**config.mk**
```make
export PLATFORM = asap7
export DESIGN_NAME = instr_fetch_seq
export DESIGN_NICKNAME = d
export VERILOG_FILES = /design/src/rtl/cpu16_pkg.sv /design/src/rtl/instr_fetch_seq.sv
export SDC_FILE = /design/constraint.sdc
export NUM_CORES = 1
export LEC_CHECK = 0
export ABC_AREA = 1
export ABC_CLOCK_PERIOD_IN_PS = 350
export BUFFER_PORTS_ARGS = -buffer_cell BUFx3_ASAP7_75t_R
export CAP_MARGIN = 25
export CORE_MARGIN = 1.5
export CORE_UTILIZATION = 45
export CORNER = TC
export CTS_BUF_LIST = BUFx8_ASAP7_75t_R
export CTS_CLUSTER_SIZE = 28
export DETAILED_ROUTE_END_ITERATION = 8
export MAX_ROUTING_LAYER = M5
export PLACE_DENSITY = 0.74
export SLEW_MARGIN = 25
export SYNTH_ARGS = -nofsm -noshare
export SYNTH_HDL_FRONTEND = slang
export SYNTH_SLANG_ARGS = --single-unit
```
**constraint.sdc**
```tcl
# times in ps, capacitances in fF
create_clock -name clk -period 350 [get_ports clk]
set_input_delay 0 -clock clk [delete_from_list [all_inputs] [get_ports clk]]
set_output_delay 0 -clock clk [all_outputs]
set_load 2 [all_outputs]
```
**src/rtl/cpu16_pkg.sv**
```systemverilog
// Shared opcode constants and sequencer state type for the 16-bit CPU.
// The control decoder imports the same opcode constants.
package cpu16_pkg;

   localparam logic [5:0] OPC_RTYPE = 6'b000000;
   localparam logic [5:0] OPC_LW    = 6'b100011;
   localparam logic [5:0] OPC_SW    = 6'b101011;
   localparam logic [5:0] OPC_BEQ   = 6'b000100;
   localparam logic [5:0] OPC_HALT  = 6'b111111;

   typedef enum logic [1:0] {
      FETCH   = 2'd0,
      ISSUE   = 2'd1,
      RESOLVE = 2'd2,
      HALTED  = 2'd3
   } seq_state_t;

   // halt_opc is passed in so a retargeted HALT encoding stays legal
   function automatic logic opc_known(input logic [5:0] opc, input logic [5:0] halt_opc);
      return (opc == OPC_RTYPE) || (opc == OPC_LW) || (opc == OPC_SW) ||
             (opc == OPC_BEQ) || (opc == halt_opc);
   endfunction

endpackage

```
**src/rtl/instr_fetch_seq.sv**
```systemverilog
// Instruction fetch/issue sequencer: owns the PC, fetches over req/ack,
// issues one instruction at a time and waits for resolution before refetch.
//
//   state   | meaning
//   --------+-----------------------------------------------------------
//   FETCH   | imem_req high at pc, waiting for imem_ack
//   ISSUE   | instr_valid high, holding instruction until issue_ready
//   RESOLVE | waiting for resolve_valid to compute the next pc
//   HALTED  | HALT issued, no further fetches until reset
module instr_fetch_seq
   import cpu16_pkg::*;
#(
   parameter int               ADDR_W   = 16,
   parameter int               INSTR_W  = 16,
   parameter int               OFF_W    = 8,
   parameter logic [ADDR_W-1:0] RESET_PC = '0,
   parameter logic [5:0]        HALT_OPC = OPC_HALT
) (
   input  logic               clk,
   input  logic               rst_n,
   output logic               imem_req,
   output logic [ADDR_W-1:0]  imem_addr,
   input  logic               imem_ack,
   input  logic [INSTR_W-1:0] imem_rdata,
   output logic               instr_valid,
   input  logic               issue_ready,
   output logic [INSTR_W-1:0] instr,
   output logic [5:0]         opcode,
   output logic [ADDR_W-1:0]  pc_out,
   input  logic               resolve_valid,
   input  logic               branch,
   input  logic               zero,
   output logic               illegal,
   output logic               halted
);

   seq_state_t        state, state_d;
   logic [ADDR_W-1:0] pc;
   logic [ADDR_W-1:0] pc_next;
   logic [ADDR_W-1:0] off_bytes;
   logic [OFF_W-1:0]  offset;
   logic              load_instr;
   logic              load_pc;

   assign opcode      = instr[INSTR_W-1 -: 6];
   assign offset      = instr[OFF_W-1:0];
   assign imem_addr   = pc;
   assign pc_out      = pc;
   assign instr_valid = (state == ISSUE);
   assign halted      = (state == HALTED);

   // Offset counts instructions; sign-extend before scaling to bytes
   assign off_bytes = {{(ADDR_W-OFF_W){offset[OFF_W-1]}}, offset} << 1;
   assign pc_next   = (branch && zero) ? (pc + ADDR_W'(2) + off_bytes)
                                       : (pc + ADDR_W'(2));

   always_ff @(posedge clk or negedge rst_n) begin
      if (!rst_n) begin
         state    <= FETCH;
         pc       <= RESET_PC;
         instr    <= '0;
         imem_req <= 1'b0;
      end else begin
         state    <= state_d;
         imem_req <= (state_d == FETCH);
         if (load_instr) instr <= imem_rdata;
         if (load_pc)    pc    <= pc_next;
      end
   end

   // imem_req gates ack acceptance, so the cycle right after reset ignores acks
   always_comb begin
      state_d    = state;
      load_instr = 1'b0;
      load_pc    = 1'b0;
      illegal    = 1'b0;
      case (state)
         FETCH: begin
            if (imem_req && imem_ack) begin
               load_instr = 1'b1;
               state_d    = ISSUE;
            end
         end
         ISSUE: begin
            if (issue_ready) begin
               illegal = !opc_known(opcode, HALT_OPC);
               state_d = (opcode == HALT_OPC) ? HALTED : RESOLVE;
            end
         end
         RESOLVE: begin
            if (resolve_valid) begin
               load_pc = 1'b1;
               state_d = FETCH;
            end
         end
         default: state_d = state;
      endcase
   end

endmodule

```
**asap7_excerpts/config.mk**
```make
# From asap7/config.mk (excerpt)
# A value set with ?= is a default, which the design's own settings replace.
export DONT_USE_CELLS          = *x1p*_ASAP7* *xp*_ASAP7*
export DONT_USE_CELLS          += SDF* ICG*
export IO_PLACER_H             ?= M4
export IO_PLACER_V             ?= M5
export MIN_ROUTING_LAYER       ?= M2
export MIN_CLK_ROUTING_LAYER   ?= M4
export MAX_ROUTING_LAYER       ?= M7
```
**asap7_excerpts/tech.lef**
```lef
# From asap7/lef/asap7_tech_1x_201209.lef (excerpt)
LAYER M2
  TYPE ROUTING ;
  DIRECTION HORIZONTAL ;
  WIDTH 0.018 ;
  PITCH 0.045 0.036 ;
END M2
LAYER M3
  TYPE ROUTING ;
  DIRECTION VERTICAL ;
  PITCH 0.036 ;
  WIDTH 0.018 ;
END M3
LAYER M4
  TYPE ROUTING ;
  DIRECTION HORIZONTAL ;
  PITCH 0.048 ;
  WIDTH 0.024 ;
END M4
LAYER M5
  TYPE ROUTING ;
  DIRECTION VERTICAL ;
  PITCH 0.048 ;
  WIDTH 0.024 ;
END M5
LAYER M6
  TYPE ROUTING ;
  DIRECTION HORIZONTAL ;
  PITCH 0.064 ;
  WIDTH 0.032 ;
END M6
LAYER M7
  TYPE ROUTING ;
  DIRECTION VERTICAL ;
  PITCH 0.064 ;
  WIDTH 0.032 ;
  TYPE ROUTING ;
  DIRECTION VERTICAL ;
END M7
# From asap7/lef/asap7sc7p5t_28_R_1x_220121a.lef (excerpt)
SITE asap7sc7p5t
  CLASS CORE ;
  SIZE 0.054 BY 0.270 ;
END asap7sc7p5t
```
**asap7_excerpts/setRC.tcl**
```tcl
# From asap7/setRC.tcl (excerpt)
# Resistance in kohm and capacitance in fF, per um of wire. Final timing uses extracted values instead.
set_layer_rc -layer M2 -resistance 4.62311E-02 -capacitance 1.84542E-01
set_layer_rc -layer M3 -resistance 3.63251E-02 -capacitance 1.53955E-01
set_layer_rc -layer M4 -resistance 2.03083E-02 -capacitance 1.89434E-01
set_layer_rc -layer M5 -resistance 1.93005E-02 -capacitance 1.71593E-01
set_layer_rc -layer M6 -resistance 1.18619E-02 -capacitance 1.76146E-01
set_layer_rc -layer M7 -resistance 1.25311E-02 -capacitance 1.47030E-01
set_wire_rc -signal -resistance 3.23151E-02 -capacitance 1.73323E-01
set_wire_rc -clock -resistance 5.13971E-02 -capacitance 1.44549E-01
```
**asap7_excerpts/cells.lib**
```liberty
/* An excerpt, not the whole library; the values are those that the flow read. It holds, for a
   selection of cell families, the type with the most total area after synthesis (run 1). Some cells
   of the worst setup path after layout (run 1) are included. Some of that path's arcs have their
   delay table, in full. All files have the units and conditions of the first. Everything else is
   left out. */
/* asap7/lib/NLDM/asap7sc7p5t_AO_RVT_TT_nldm_211120.lib.gz */
library (asap7sc7p5t_AO_RVT_TT_nldm_211120) {
  delay_model : table_lookup;
  capacitive_load_unit (1,ff);
  leakage_power_unit : "1pW";
  time_unit : "1ps";
  voltage_unit : "1V";
  input_threshold_pct_fall : 50;
  input_threshold_pct_rise : 50;
  nom_temperature : 25;
  nom_voltage : 0.7;
  output_threshold_pct_fall : 50;
  output_threshold_pct_rise : 50;
  slew_lower_threshold_pct_fall : 10;
  slew_lower_threshold_pct_rise : 10;
  slew_upper_threshold_pct_fall : 90;
  slew_upper_threshold_pct_rise : 90;
  operating_conditions (PVT_0P7V_25C) {
    process : 1;
    temperature : 25;
    voltage : 0.7;
  }
  cell (AO21x1_ASAP7_75t_R) {
    area : 0.08748;
    leakage_power () {
      value : 121.333;
    }
    pin (Y) {
      direction : output;
      function : "(A1 * A2) + (B)";
    }
    pin (A1) {
      direction : input;
      capacitance : 0.556025;
    }
    pin (A2) {
      direction : input;
      capacitance : 0.57002;
    }
    pin (B) {
      direction : input;
      capacitance : 0.570737;
    }
  }
}
/* asap7/lib/NLDM/asap7sc7p5t_INVBUF_RVT_TT_nldm_220122.lib.gz */
library (asap7sc7p5t_INVBUF_RVT_TT_nldm_211120) {
  lu_table_template (delay_template_7x7_x1) {
    variable_1 : input_net_transition;
    variable_2 : total_output_net_capacitance;
  }
  cell (BUFx3_ASAP7_75t_R) {
    area : 0.08748;
    pin (Y) {
      direction : output;
      function : "A";
      timing () {
        related_pin : "A";
        timing_sense : positive_unate;
        timing_type : combinational;
        cell_rise (delay_template_7x7_x1) {
          index_1 ("5, 10, 20, 40, 80, 160, 320");
          index_2 ("1.44, 2.88, 5.76, 11.52, 23.04, 46.08, 92.16");
          values ( \
            "15.3359, 17.743, 21.9643, 29.8402, 45.2127, 75.7325, 136.685", \
            "17.108, 19.5031, 23.7218, 31.6066, 46.9681, 77.5072, 138.462", \
            "20.3993, 22.7706, 26.961, 34.7612, 50.1283, 80.6707, 141.619", \
            "25.6271, 28.069, 32.3295, 40.228, 55.5787, 85.9752, 146.954", \
            "32.6833, 35.2581, 39.5581, 47.4627, 62.842, 93.3083, 154.336", \
            "41.9449, 44.8229, 49.3642, 57.2867, 72.6131, 103.187, 164.469", \
            "53.6869, 56.99, 62.0785, 70.2437, 85.4655, 115.86, 176.886" \
          );
        }
      }
    }
    pin (A) {
      direction : input;
      capacitance : 0.62959;
    }
  }
}
/* asap7/lib/NLDM/asap7sc7p5t_OA_RVT_TT_nldm_211120.lib.gz */
library (asap7sc7p5t_OA_RVT_TT_nldm_211120) {
  lu_table_template (delay_template_7x7_x1) {
    variable_1 : input_net_transition;
    variable_2 : total_output_net_capacitance;
  }
  cell (OAI21x1_ASAP7_75t_R) {
    area : 0.11664;
    pin (Y) {
      direction : output;
      function : "(!A1 * !A2) + (!B)";
      timing () {
        related_pin : "A2";
        timing_sense : negative_unate;
        timing_type : combinational;
        cell_fall (delay_template_7x7_x1) {
          index_1 ("5, 10, 20, 40, 80, 160, 320");
          index_2 ("0.72, 1.44, 2.88, 5.76, 11.52, 23.04, 46.08");
          values ( \
            "7.93771, 10.0274, 14.1564, 22.3488, 38.6922, 71.3622, 136.674", \
            "9.15038, 11.2579, 15.4091, 23.6117, 39.9646, 72.624, 137.934", \
            "11.1191, 13.4981, 17.8524, 26.0543, 42.4635, 75.1129, 140.378", \
            "14.0621, 16.9359, 21.9755, 30.9006, 47.2554, 79.7916, 145.194", \
            "17.9028, 21.7487, 28.0838, 38.6772, 56.7831, 89.4328, 155.082", \
            "22.6691, 27.8013, 36.4449, 50.1675, 72.1214, 108.749, 174.267", \
            "28.2211, 35.3071, 47.0391, 65.5644, 94.2023, 138.655, 212.516" \
          );
        }
      }
    }
    pin (A1) {
      direction : input;
      capacitance : 1.1124;
    }
    pin (A2) {
      direction : input;
      capacitance : 0.952497;
    }
    pin (B) {
      direction : input;
      capacitance : 1.25069;
    }
  }
}
/* asap7/lib/NLDM/asap7sc7p5t_SEQ_RVT_TT_nldm_220123.lib */
library (asap7sc7p5t_SEQ_RVT_TT_nldm_220123) {
  cell (DFFASRHQNx1_ASAP7_75t_R) {
    area : 0.37908;
    leakage_power () {
      value : 288.555;
    }
    pin (QN) {
      direction : output;
      function : "IQN";
    }
    pin (CLK) {
      direction : input;
      capacitance : 0.462899;
    }
    pin (D) {
      direction : input;
      capacitance : 0.561679;
    }
    pin (RESETN) {
      direction : input;
      capacitance : 0.73979;
    }
    pin (SETN) {
      direction : input;
      capacitance : 1.07945;
    }
    ff (IQN,IQNN) {
      clear : "!SETN";
      clocked_on : "CLK";
      next_state : "!D";
      preset : "!RESETN";
    }
  }
}
/* asap7/lib/NLDM/asap7sc7p5t_SIMPLE_RVT_TT_nldm_211120.lib.gz */
library (asap7sc7p5t_SIMPLE_RVT_TT_nldm_211120) {
  cell (NAND2x1_ASAP7_75t_R) {
    area : 0.08748;
    leakage_power () {
      value : 91.2355;
    }
    pin (Y) {
      direction : output;
      function : "(!A) + (!B)";
    }
    pin (A) {
      direction : input;
      capacitance : 0.990183;
    }
    pin (B) {
      direction : input;
      capacitance : 0.990331;
    }
  }
  cell (NOR2x1_ASAP7_75t_R) {
    area : 0.08748;
    leakage_power () {
      value : 82.0628;
    }
    pin (Y) {
      direction : output;
      function : "(!A * !B)";
    }
    pin (A) {
      direction : input;
      capacitance : 1.00136;
    }
    pin (B) {
      direction : input;
      capacitance : 1.01718;
    }
  }
}
```
# Cells and area after synthesis (run 1), for the excerpt's cell types
# synth_cells_by_type
cell	count	total_area_um2
DFFASRHQNx1	34	12.889
NAND2x1	49	4.287
NOR2x1	48	4.199
AO21x1	40	3.499
OAI21x1	21	2.449
BUFx3	2	0.175
types not in the excerpt (26)	213	19.916
all cells	407	47.414

# Cell delays on the worst setup path of the routed design (run 1)
# Extracted parasitics: loads include the wires, and delays are computed at the effective capacitance, not at the whole load.
# layout_path_start
path_type	reg2reg
launch_clock_arrival_ps	47.6
# layout_path_arcs
cell	pins	edges	wire_delay_in_ps	input_slew_ps	output_load_fF	cell_delay_ps	t_out_ps
DFFASRHQNx1	CLK->QN	rise->fall	0.0	15.5	4.32	77.4	125.0
BUFx3	A->Y	fall->fall	0.2	49.5	1.56	30.4	155.6
INVx2	A->Y	fall->rise	0.2	9.9	1.93	9.2	165.0
NOR2x1	B->Y	rise->fall	0.1	11.1	1.52	12.2	177.3
FAx1	CI->CON	fall->rise	0.1	20.1	0.79	23.7	201.1
BUFx3	A->Y	rise->rise	0.1	36.0	3.88	28.3	229.5
NOR2x1	B->Y	rise->fall	0.4	16.6	1.26	12.9	242.8
OAI21x1	A1->Y	fall->rise	0.1	25.8	1.25	18.7	261.6
OAI21x1	A2->Y	rise->fall	0.1	21.8	1.84	15.0	276.7
NAND2x1	B->Y	fall->rise	0.2	20.6	1.81	18.4	295.3
AOI21x1	A2->Y	rise->fall	0.2	24.3	4.29	22.4	317.8
NAND3x1	B->Y	fall->rise	0.8	33.8	2.41	29.5	348.0
NAND2x1	B->Y	rise->fall	0.2	34.1	2.14	18.5	366.7
AOI21x1	A2->Y	fall->rise	0.3	22.8	1.38	17.4	384.5
OAI21x1	B->Y	rise->fall	0.1	41.9	1.53	20.0	404.6
AOI22x1	A1->Y	fall->rise	0.2	22.2	1.19	19.2	424.1
# layout_path_end
arrival_time_ps	424.2
required_time_ps	380.0
path_slack_ps	-44.2

==> results of run 1 <==
## final cells by class
type,count,area [um^2],share of cell area (%)
timing repair buffer,194,16.8,25.1
clock buffer,6,1.05,1.57
multi-input combinational,265,29.1,43.5
tie,36,1.57,2.35
sequential,34,12.9,19.2
tap,74,2.16,3.22
clock inverter,2,0.204,0.305
inverter,71,3.19,4.77
## flip-flops by register name, indices dropped and copies added (netlist names)
signal / flops
imem_addr: 15
imem_req: 1
state: 2
instr: 16
## final timing paths
check                                         start  cells past startpoint  slack, ps                         to
max                        imem_addr[1]$_DFFE_PN0P_                     15        -44  imem_addr[11]$_DFFE_PN0P_
min                                           rst_n                      3         -2  imem_addr[13]$_DFFE_PN0P_
max reg2reg                imem_addr[1]$_DFFE_PN0P_                     15        -44  imem_addr[11]$_DFFE_PN0P_
min reg2reg                    instr[3]$_DFFE_PN0P_                      2         78       instr[3]$_DFFE_PN0P_
max in group asynchronous                     rst_n                      3        305       instr[0]$_DFFE_PN0P_
min in group clk                        issue_ready                      4          1         state[0]$_DFF_PN0_
## kinds of logic (layout without fill, tap and decap cells)
family	after synthesis	in the layout	share of synthesized area, %
other cells	2	36	0.185
compound gates	102	102	22.7
fa+ha+maj	2	2	0.861
buf+inv	106	273	12.1
simple gates	141	141	30.2
flops	34	34	27.2
xor+xnor	20	20	6.77
## cells in the final DEF (no fill, tap or decap), drive strengths merged, types with 2 or more instances in the layout
| master | instances |
|---|---|
| OAI21 | 21 |
| XOR2 | 19 |
| NOR3 | 3 |
| NOR2 | 55 |
| OA21 | 9 |
| INV | 73 |
| NAND2 | 56 |
| AOI22 | 2 |
| AO22 | 4 |
| NAND3 | 9 |
| TIELO | 2 |
| BUF | 200 |
| OR3 | 3 |
| AO21 | 40 |
| AOI21 | 25 |
| FA | 2 |
| TIEHI | 34 |
| AND2 | 6 |
| DFFASRHQN | 34 |
| AND4 | 2 |
| AND3 | 5 |
## power breakdown
group | total (mW) | internal [mW] | leakage (nW) | switching [mW]
sequential | 0.246 | 0.193 | 5.86 | 0.0534
clock | 0.110 | 0.0617 | 1.69 | 0.0480
combinational | 1.24 | 0.611 | 45.9 | 0.628
total | 1.59 | 0.865 | 53.5 | 0.729
## metal layers
layer	track usage (%)	part of all wire, %	routed length (um)	vias up
M7	-	0	0	-
M6	-	0	0	0
M5	2.66	4.4	48	0
M4	2.56	9.4	104	42
M3	15.9	49	541	214
M2	17.7	37	409	2091
M1	-	-	-	1604
## worst min-delay path, stage by stage
cell and delay, ps:
BUFx2 13, BUFx3 15, BUFx2 60
## timing repair
action,in CTS,in global routing
setup buffers,2,4
hold endpoints to repair,51,0
resized for setup,3,3
pin swaps,10,9
hold buffers,37,0
endpoints found under the setup margin,10,10
==> results.txt, run 1 <==
----------------------------------------------------
[Synthesis]
  Most common cell in the synthesized netlist ... INVx1
  Mapped Cells ... 407
  Share of synthesized flip-flops with an asynchronous set or reset ... 100%
  Area fraction of the dominant cell type after synthesis ... 27.2%
  Dominant cells by area after synthesis ... DFFASRHQNx1 27%, NAND2x1 9.0%, NOR2x1 8.9%, AO21x1 7.4%, XOR2x2 6.4%
  Syn Std Cell Area ... 47.4 um^2
  Number of distinct standard cells referenced by the synthesized netlist ... 32
  Leading cell types by count after synthesis ... 67 x INVx1, 49 x NAND2x1, 48 x NOR2x1, 40 x AO21x1, 34 x DFFASRHQNx1
  Synth Register Bits ... 34
  Leading area contributor after synthesis ... DFFASRHQNx1
  Syn avg cell area ... 0.116 um^2
  Sequential-to-total area share from yosys stat ... 27.2%
  Yosys warning total ... 1
  Most used flip-flop cell after synthesis ... DFFASRHQNx1

[Critical path]
  Kind of cell with the highest combined delay on the critical path ... compound AO/OA/AOI/OAI gates
  Stage delay of the slowest cell on the critical path ... 77 ps
  Startpoint-to-endpoint class of the critical path ... flop to flop
  Max Fanout on Critical Path ... 4
  Arrival time of data at the critical path endpoint ... 424 ps
  Cell type with the highest occurrence count on the critical path ... OAI21x1
  Slowest CP cell ... DFFASRHQNx1
  Kind of end point of the critical path ... flop
  Sum of buffers and inverters on the critical path ... 3
  Endpoint required time on the critical path ... 380 ps
  Worst Setup Start Kind ... flop
  Cell-by-cell listing of the critical path ... BUFx3 > INVx2 > NOR2x1 > FAx1 > BUFx3 > NOR2x1 > OAI21x1 > OAI21x1 > NAND2x1 > AOI21x1 > NAND3x1 > NAND2x1 > AOI21x1 > OAI21x1 > AOI22x1

[Placed design]
  Gp weighted congestion ... 0.627
  Place WS ... -54.3 ps
  Dpl cells ... 633
  HPWL Detailed ... 880 um
  Quantity of I/O buffers inserted on ports ... 78
  Placed Area ... 62.4 um^2

[Detailed routing]
  First DRT Iteration DRCs ... 64
  Post-detailed-route via-to-cell ratio ... 5.79
  Total wire length ... 1100 um
  Routed length per placed instance ... 1.62 um
  DRC Markers ... 0
  Total iterations of the first detailed-routing run ... 5
  Post-route antenna net violation count ... 0
  Vias after detailed routing ... 3,951

[Clock tree]
  Clock tree buffer depth ... 2
  Clock input transition at the sequential cells of the worst setup and hold paths ... 17 ps
  CTS tree ... done
  Num CTS Buffers ... 5
  Sink count of the clock tree ... 34
  Root Buffer Master ... BUFx8
  Total number of H-tree levels ... 2
  Worst skew pair latency ... 49 ps

[STA]
  RSZ-0062 raised after global routing ... yes
  Hold Worst Slack ... -1.81 ps
  Upper clock frequency limit ... 2540 MHz
  Tmin final ... 394 ps
  Maximum clock skew at final layout ... 2.41 ps
  Final cycle utilization of the critical path ... 113%
  # setup viols final ... 10
  Worst Tran Pin Value ... 168 ps
  Slack of the critical path ... -44.2 ps
  Number of pins with negative max-slew slack in the final report ... 0
  Worst rel slew slack ... 47.6%
  TNS Setup ... -349 ps
  Number of hold violations in the final report ... 2

[Floorplanning]
  I/O Pins ... 81
  Std cell rows ... 37
  Core Footprint ... 102 um^2
  Die height ... 13.3 um
  Chip width ... 13.3 um
  Effective utilization at floorplan ... 46.5%
  Die area ... 176 um^2

[Finish]
  Area of all placed cells without fillers ... 67.0 um^2
  Fin cells ... 682
  Fill cell instance count of the final layout ... 516
  Layout area overhead ... 41.2%
  End-of-flow core utilization ... 65.7%
  Total Nets Final ... 632
  Number of antenna diodes ... 0
  Share of final-layout standard cells stronger than drive strength 1 ... 44.2%

[Pwr]
  Maximum vdd drop ... 0.00917 V
  Total power ... 1.59 mW
  Pwr Density ... 23,800 nW/um^2
  Leakage power ... 53.5 nW

[Global routing]
  Overall overflow remaining after global route ... 0
  First-pass GRT wire length ... 1840 um
  Number of global-route vias before repair ... 3,958
  Largest net degree at the start of global routing ... 35
  GRT Util Overall ... 10.4%

[Worst hold path]
  Hold Path Class ... primary input to async pin

[Job]
  Max-cap violation count ... 0

[Status]
  Failing checks ... hold timing, setup timing
  Result of the run ... finished, violations left

----------------------------------------------------
No activity file was read; power rests on OpenSTA's default activity.
==> run 2: changes to the inputs <==
--- a/config.mk
+++ b/config.mk
@@ -12,7 +12,6 @@
 export CORE_MARGIN = 1.5
 export CORE_UTILIZATION = 45
 export CORNER = TC
-export CTS_BUF_LIST = BUFx8_ASAP7_75t_R
 export CTS_CLUSTER_SIZE = 28
 export DETAILED_ROUTE_END_ITERATION = 8
 export MAX_ROUTING_LAYER = M5
==> results.txt, run 2 (synthesized netlist as in run 1, its figures left out) <==
----------------------------------------------------
[Status]
  Result of the run ... finished, violations left
  Failing checks ... setup timing

[Pwr]
  Leakage power ... 54.7 nW (+2.3%)
  Total power ... 1.60 mW (+0.55%)
  Maximum vdd drop ... 0.00913 V (-0.41%)
  Pwr Density ... 23,500 nW/um^2 (-1.4%)

[Detailed routing]
  DRC Markers ... 0 (unchanged)
  Routed length per placed instance ... 1.62 um (about the same)
  Total iterations of the first detailed-routing run ... 3 (-2)
  Total wire length ... 1140 um (+2.9%)
  Post-route antenna net violation count ... 0 (unchanged)
  Vias after detailed routing ... 4,101 (+3.8%)
  First DRT Iteration DRCs ... 69 (+7.8%)
  Post-detailed-route via-to-cell ratio ... 5.84 (+0.84%)

[Placed design]
  Gp weighted congestion ... 0.627 (unchanged)
  HPWL Detailed ... 880 um (unchanged)
  Quantity of I/O buffers inserted on ports ... 78 (unchanged)

[Worst hold path]
  Worst Hold Depth ... 5
  Hold Startpoint ... issue_ready
  Endpoint of the worst hold-timing path ... state[0]$_DFF_PN0_
  Hold Path Class ... primary input to flop

[Critical path]
  Endpoint required time on the critical path ... 389 ps (+9 ps)
  Worst R2R End ... imem_addr[11]$_DFFE_PN0P_
  Startpoint-to-endpoint class of the critical path ... flop to flop
  Worst-case reg-to-reg path depth ... 15 (unchanged)
  Register-to-register setup slack ... -49 ps (-5 ps)
  Arrival time of data at the critical path endpoint ... 438 ps (+14 ps)
  Worst Setup Start Kind ... flop
  Max Fanout on Critical Path ... 4 (unchanged)
  Launch instance of the worst register-to-register path ... imem_addr[1]$_DFFE_PN0P_
  Kind of end point of the critical path ... flop

[STA]
  Slack of the critical path ... -49.3 ps (-5.09 ps)
  Final cycle utilization of the critical path ... 114% (+1.5 points)
  # setup viols final ... 10 (unchanged)
  RSZ-0062 raised after global routing ... yes
  Number of hold violations in the final report ... 0 (-2)
  Worst rel slew slack ... 48.0% (+0.44 points)
  Upper clock frequency limit ... 2500 MHz (-1.3%)
  TNS Setup ... -410 ps (-60.5 ps)
  Maximum clock skew at final layout ... 6.03 ps (+3.61 ps)
  Tmin final ... 399 ps (+5.09 ps)
  Number of pins with negative max-slew slack in the final report ... 0 (unchanged)
  Worst Tran Pin Value ... 166 ps (-1.42 ps)

[Global routing]
  Number of global-route vias before repair ... 4,091 (+3.4%)
  Largest net degree at the start of global routing ... 35 (unchanged)
  First-pass GRT wire length ... 1890 um (+3.0%)
  Overall overflow remaining after global route ... 0 (unchanged)
  GRT Util Overall ... 10.6% (+0.20 points)

[Clock tree]
  Root Buffer Master ... BUFx2
  Sink count of the clock tree ... 34 (unchanged)
  Total number of H-tree levels ... 2 (unchanged)
  CTS tree ... done
  Clock input transition at the sequential cells of the worst setup and hold paths ... 39 ps (+23 ps)
  Clock tree buffer depth ... 2 (unchanged)
  Num CTS Buffers ... 5 (unchanged)
  Worst skew pair latency ... 56 ps (+8 ps)

[Finish]
  Commonest cells after routing, fill and taps aside ... 151 x BUFx3, 63 x INVx1, 61 x BUFx2, 46 x NOR2x1, 44 x NAND2x1
  Area of all sequential standard cells ... 12.9 um^2 (unchanged)
  Leading cell type in the layout, fill and taps excluded ... BUFx3
  Area of combinational cells with multiple inputs ... 29.4 um^2 (+0.85%)
  Share of final-layout standard cells stronger than drive strength 1 ... 46.8% (+2.6 points)
  Number of flip-flops under the largest register name ... 16 (unchanged)
  Layout area overhead ... 44.0%
  Fill cell instance count of the final layout ... 501 (-2.9%)
  Number of antenna diodes ... 0 (unchanged)
  Total Nets Final ... 652 (+3.2%)
  Largest register by flop count ... instr

[Floorplanning]
  Die area ... 176 um^2 (unchanged)
  I/O Pins ... 81 (unchanged)
  Core Footprint ... 102 um^2 (unchanged)
  Chip width ... 13.3 um (unchanged)
  Effective utilization at floorplan ... 46.5% (unchanged)
  Std cell rows ... 37 (unchanged)
  Die height ... 13.3 um (unchanged)

[Job]
  Max-cap violation count ... 0 (unchanged)

----------------------------------------------------
-- run 2: power by group --
group | internal (mW) | total [mW] | leakage [nW] | switching, mW
Combinational | 0.640 | 1.28 | 48.0 | 0.643
Clock | 0.0276 | 0.0753 | 0.836 | 0.0477
Sequential | 0.191 | 0.244 | 5.86 | 0.0533
Total | 0.859 | 1.60 | 54.7 | 0.744
-- run 2: final cells by class --
type / instances / area share, %
multi-input combinational: 265 / 43.0
timing repair buffer: 214 / 26.8
sequential: 34 / 18.9
inverter: 71 / 4.72
tap: 74 / 3.16
tie: 36 / 2.31
clock buffer: 6 / 0.790
clock inverter: 2 / 0.299
-- run 2: repair_timing --
item | in CTS | in global routing
hold buffers | 56 | 0
setup buffers | 3 | 4
endpoints found under the setup margin | 10 | 10
endpoints found under the hold margin | 53 | 0
gates cloned | 0 | 0
gates resized for setup | 6 | 5
pin swaps | 8 | 10
-- run 2: metrics by stage --
step                      cells  utilization (%)  hold slack (ps)  worst slack, ps  instance area [um^2]
final                       702             67.0             2.37            -49.3                  68.3
after global routing        702             67.0           0.0446            -65.9                  68.3
after CTS                   699             66.3             2.82            -48.1                  67.6
after detailed placement    633             61.2             18.0            -54.3                  62.4
after global placement      633             61.2             18.1            -46.2                  62.4
after floorplan             441                -            -21.2            -32.7                  49.2
-- run 2: worst max path at each step --
stage                                   from                   endpoint  slack [ps]  cells after the start
floorplan           imem_addr[1]$_DFFE_PN0P_  imem_addr[15]$_DFFE_PN0P_         -33                     14
global route        imem_addr[1]$_DFFE_PN0P_  imem_addr[11]$_DFFE_PN0P_         -66                     15
CTS                 imem_addr[1]$_DFFE_PN0P_  imem_addr[12]$_DFFE_PN0P_         -48                     16
global placement    imem_addr[1]$_DFFE_PN0P_  imem_addr[11]$_DFFE_PN0P_         -46                     15
detailed placement  imem_addr[1]$_DFFE_PN0P_  imem_addr[12]$_DFFE_PN0P_         -54                     15
finish              imem_addr[1]$_DFFE_PN0P_  imem_addr[11]$_DFFE_PN0P_         -49                     15
-- run 2: worst max-delay path: stages (launching register included) --
cell         delay [ps]
DFFASRHQNx1          84
BUFx3                30
INVx2                 9
NOR2x1               12
FAx1                 24
BUFx3                28
NOR2x1               13
OAI21x1              19
OAI21x1              15
NAND2x1              19
AOI21x1              23
NAND3x1              30
NAND2x1              19
AOI21x1              18
OAI21x1              20
AOI22x1              19
-- run 2: metal layers --
metal	GRT usage (%)	wire, um	up-vias
M2	18.5	423	2181
M1	-	-	1643
M4	2.30	105	41
M6	-	0	0
M3	16.6	565	236
M5	2.04	40	0
M7	-	0	-
==> run 3: changes to the inputs <==
--- a/config.mk
+++ b/config.mk
@@ -10,12 +10,13 @@
 export BUFFER_PORTS_ARGS = -buffer_cell BUFx3_ASAP7_75t_R
 export CAP_MARGIN = 25
 export CORE_MARGIN = 1.5
-export CORE_UTILIZATION = 45
+export CORE_UTILIZATION = 32
 export CORNER = TC
 export CTS_CLUSTER_SIZE = 28
 export DETAILED_ROUTE_END_ITERATION = 8
+export GPL_TIMING_DRIVEN = 0
 export MAX_ROUTING_LAYER = M5
-export PLACE_DENSITY = 0.74
+export PLACE_DENSITY = 0.57
 export SLEW_MARGIN = 25
 export SYNTH_ARGS = -nofsm -noshare
 export SYNTH_HDL_FRONTEND = slang
==> results.txt, run 3 (synthesized netlist as in run 1, its figures left out) <==
----------------------------------------------------
[Worst hold path]
  Worst Hold Depth ... 5 (unchanged)
  Hold Path Class ... primary input to flop
  Endpoint of the worst hold-timing path ... imem_addr[13]$_DFFE_PN0P_
  Hold Startpoint ... zero

[Critical path]
  Stage delay of the slowest cell on the critical path ... 78 ps (-7 ps)
  Arrival time of data at the critical path endpoint ... 443 ps (+4 ps)
  Worst R2R End ... imem_addr[15]$_DFFE_PN0P_
  Max Fanout on Critical Path ... 4 (unchanged)
  Register-to-register setup slack ... -53 ps (-4 ps)
  Cell type with the highest occurrence count on the critical path ... NAND2x1
  Cell-by-cell listing of the critical path ... BUFx3 > XOR2x2 > FAx1 > BUFx3 > NAND2x1 > OAI21x1 > OAI21x1 > NAND2x1 > AOI21x1 > BUFx3 > NAND2x1 > NOR2x1 > NAND2x1 > NAND3x1 > AOI21x1 > OAI21x1
  Worst Setup Start Kind ... flop
  Endpoint required time on the critical path ... 390 ps (about the same)
  Kind of end point of the critical path ... flop
  Launch instance of the worst register-to-register path ... imem_addr[1]$_DFFE_PN0P_
  Worst-case reg-to-reg path depth ... 16 (+1)
  Startpoint-to-endpoint class of the critical path ... flop to flop
  Slowest CP cell ... DFFASRHQNx1

[Status]
  Failing checks ... setup timing
  Result of the run ... finished, violations left

[Finish]
  Number of antenna diodes ... 0 (unchanged)
  Area of all sequential standard cells ... 12.9 um^2 (unchanged)
  Leading cell type in the layout, fill and taps excluded ... BUFx3
  Area of combinational cells with multiple inputs ... 29.2 um^2 (-0.45%)
  Share of final-layout standard cells stronger than drive strength 1 ... 44.3% (-2.5 points)
  Commonest cells after routing, fill and taps aside ... 99 x BUFx3, 89 x BUFx2, 65 x INVx1, 46 x NOR2x1, 44 x NAND2x1
  Total Nets Final ... 630 (-3.4%)
  Number of flip-flops under the largest register name ... 16 (unchanged)
  Fin cells ... 693 (-1.3%)
  Layout area overhead ... 39.4%
  Largest register by flop count ... instr
  Fill cell instance count of the final layout ... 771 (+54%)

[STA]
  Worst rel slew slack ... 45.1% (-3.0 points)
  Number of hold violations in the final report ... 0 (unchanged)
  Maximum clock skew at final layout ... 2.96 ps (-3.07 ps)
  Worst Tran Pin Value ... 176 ps (+9.45 ps)
  Number of pins with negative max-slew slack in the final report ... 0 (unchanged)
  Final cycle utilization of the critical path ... 115% (+1.0 points)
  Upper clock frequency limit ... 2480 MHz (-0.89%)
  Tmin final ... 403 ps (+3.59 ps)
  Slack of the critical path ... -52.9 ps (-3.59 ps)
  RSZ-0062 raised after global routing ... yes
  TNS Setup ... -410 ps (-0.378 ps)
  # setup viols final ... 10 (unchanged)
  Hold Worst Slack ... 5.74 ps (+3.37 ps)

[Placed design]
  Quantity of I/O buffers inserted on ports ... 78 (unchanged)
  Dpl cells ... 607 (-4.1%)
  Place WS ... -74.2 ps (-20.0 ps)
  Gp weighted congestion ... 0.576 (-8.1%)
  HPWL Detailed ... 908 um (+3.2%)

[Floorplanning]
  Die area ... 230 um^2 (+31%)
  Effective utilization at floorplan ... 32.8% (-14 points)
  Core Footprint ... 144 um^2 (+42%)
  Die height ... 15.2 um (+14%)
  Chip width ... 15.2 um (+14%)
  Std cell rows ... 44 (+19%)
  I/O Pins ... 81 (unchanged)

[Pwr]
  Pwr Density ... 22,800 nW/um^2 (-2.9%)
  Maximum vdd drop ... 0.00435 V (-52%)
  Leakage power ... 49.9 nW (-8.7%)

[Clock tree]
  Num CTS Buffers ... 5 (unchanged)
  Clock input transition at the sequential cells of the worst setup and hold paths ... 21 ps (-18 ps)
  Clock tree buffer depth ... 2 (unchanged)
  CTS tree ... done
  Root Buffer Master ... BUFx4
  Worst skew pair latency ... 57 ps (about the same)
  Total number of H-tree levels ... 2 (unchanged)
  Sink count of the clock tree ... 34 (unchanged)

[Detailed routing]
  Vias after detailed routing ... 3,964 (-3.3%)
  Total wire length ... 1170 um (+2.9%)
  DRC Markers ... 0 (unchanged)
  Post-route antenna net violation count ... 0 (unchanged)
  Post-detailed-route via-to-cell ratio ... 5.72 (-2.1%)
  First DRT Iteration DRCs ... 55 (-20%)
  Total iterations of the first detailed-routing run ... 4 (+1)
  Routed length per placed instance ... 1.69 um (+4.2%)

[Global routing]
  Global Route M4 Usage ... 3.01% (+0.71 points)
  GRT Util Overall ... 8.22% (-2.3 points)
  M3 layer usage reported by global route ... 12.3% (-4.3 points)
  Overall overflow remaining after global route ... 0 (unchanged)
  GR peak layer ... M2
  First-pass GRT wire length ... 1830 um (-3.4%)
  Number of global-route vias before repair ... 3,792 (-7.3%)
  Largest net degree at the start of global routing ... 35 (unchanged)
  M2 Resource Use GR ... 14.0% (-4.5 points)

[Job]
  Max-cap violation count ... 0 (unchanged)

----------------------------------------------------
-- run 3: changes by cell type in the layout (fill, tap and decap cells not counted), sizes merged --
| cell | before | now |
|---|---|---|
| BUF | 220 | 199 |
| INV | 73 | 71 |
-- run 3: what timing repair did --
action | in CTS | in global routing
hold endpoints to repair | 53 | 6
gates resized for setup | 5 | 4
setup buffers | 16 | 7
endpoints found under the setup margin | 10 | 10
hold buffers | 55 | 1
pin swaps | 25 | 21
-- run 3: area by class of cell --
type,count,area share (%)
multi-input combinational,265,44.2
timing repair buffer,157,19.9
sequential,34,19.5
inverter,71,4.85
buffer,35,3.90
tap,88,3.88
tie,36,2.38
clock buffer,7,1.39
-- run 3: power by group --
part,leakage (nW),switching [mW],internal [mW]
Clock,1.21,0.0421,0.0497
Combinational,42.9,0.615,0.553
Sequential,5.86,0.0544,0.192
Total,49.9,0.712,0.795
-- run 3: layer usage --
metal	routed length [um]	up-vias	part of all wire, %
M1	-	1599	-
M2	472	2145	40
M3	554	184	47
M4	109	36	9.3
M5	32	0	2.7
M6	0	0	0
M7	0	-	0
-- run 3: worst max-delay path, delay by kind of cell, from the launching register on --
family,cells,cell delay [ps]
AND/OR/NAND/NOR,6,79
XOR/XNOR,1,35
adder cells (fa/ha/maj),1,17
AO/OA/AOI/OAI,5,90
buffers and inverters,3,83
flip-flops,1,78
-- run 3: worst max-delay path by stage --
stage / cells past startpoint / endpoint / startpoint
floorplan: 14 / imem_addr[15]$_DFFE_PN0P_ / imem_addr[1]$_DFFE_PN0P_
global placement: 14 / imem_addr[15]$_DFFE_PN0P_ / imem_addr[1]$_DFFE_PN0P_
detailed placement: 14 / imem_addr[15]$_DFFE_PN0P_ / imem_addr[1]$_DFFE_PN0P_
CTS: 16 / imem_addr[13]$_DFFE_PN0P_ / imem_addr[1]$_DFFE_PN0P_
global route: 16 / imem_addr[15]$_DFFE_PN0P_ / imem_addr[1]$_DFFE_PN0P_
finish: 16 / imem_addr[15]$_DFFE_PN0P_ / imem_addr[1]$_DFFE_PN0P_
-- run 3: per-stage QoR --
step | instance area (um^2) | utilization, % | power [mW]
global route | 66.1 | 45.8 | 1.58
CTS | 65.2 | 45.2 | 1.49
detailed placement | 58.6 | 40.6 | 1.30
global placement | 58.6 | 40.6 | 1.30
finish | 66.1 | 45.8 | 1.51
floorplan | 49.2 | - | 1.08
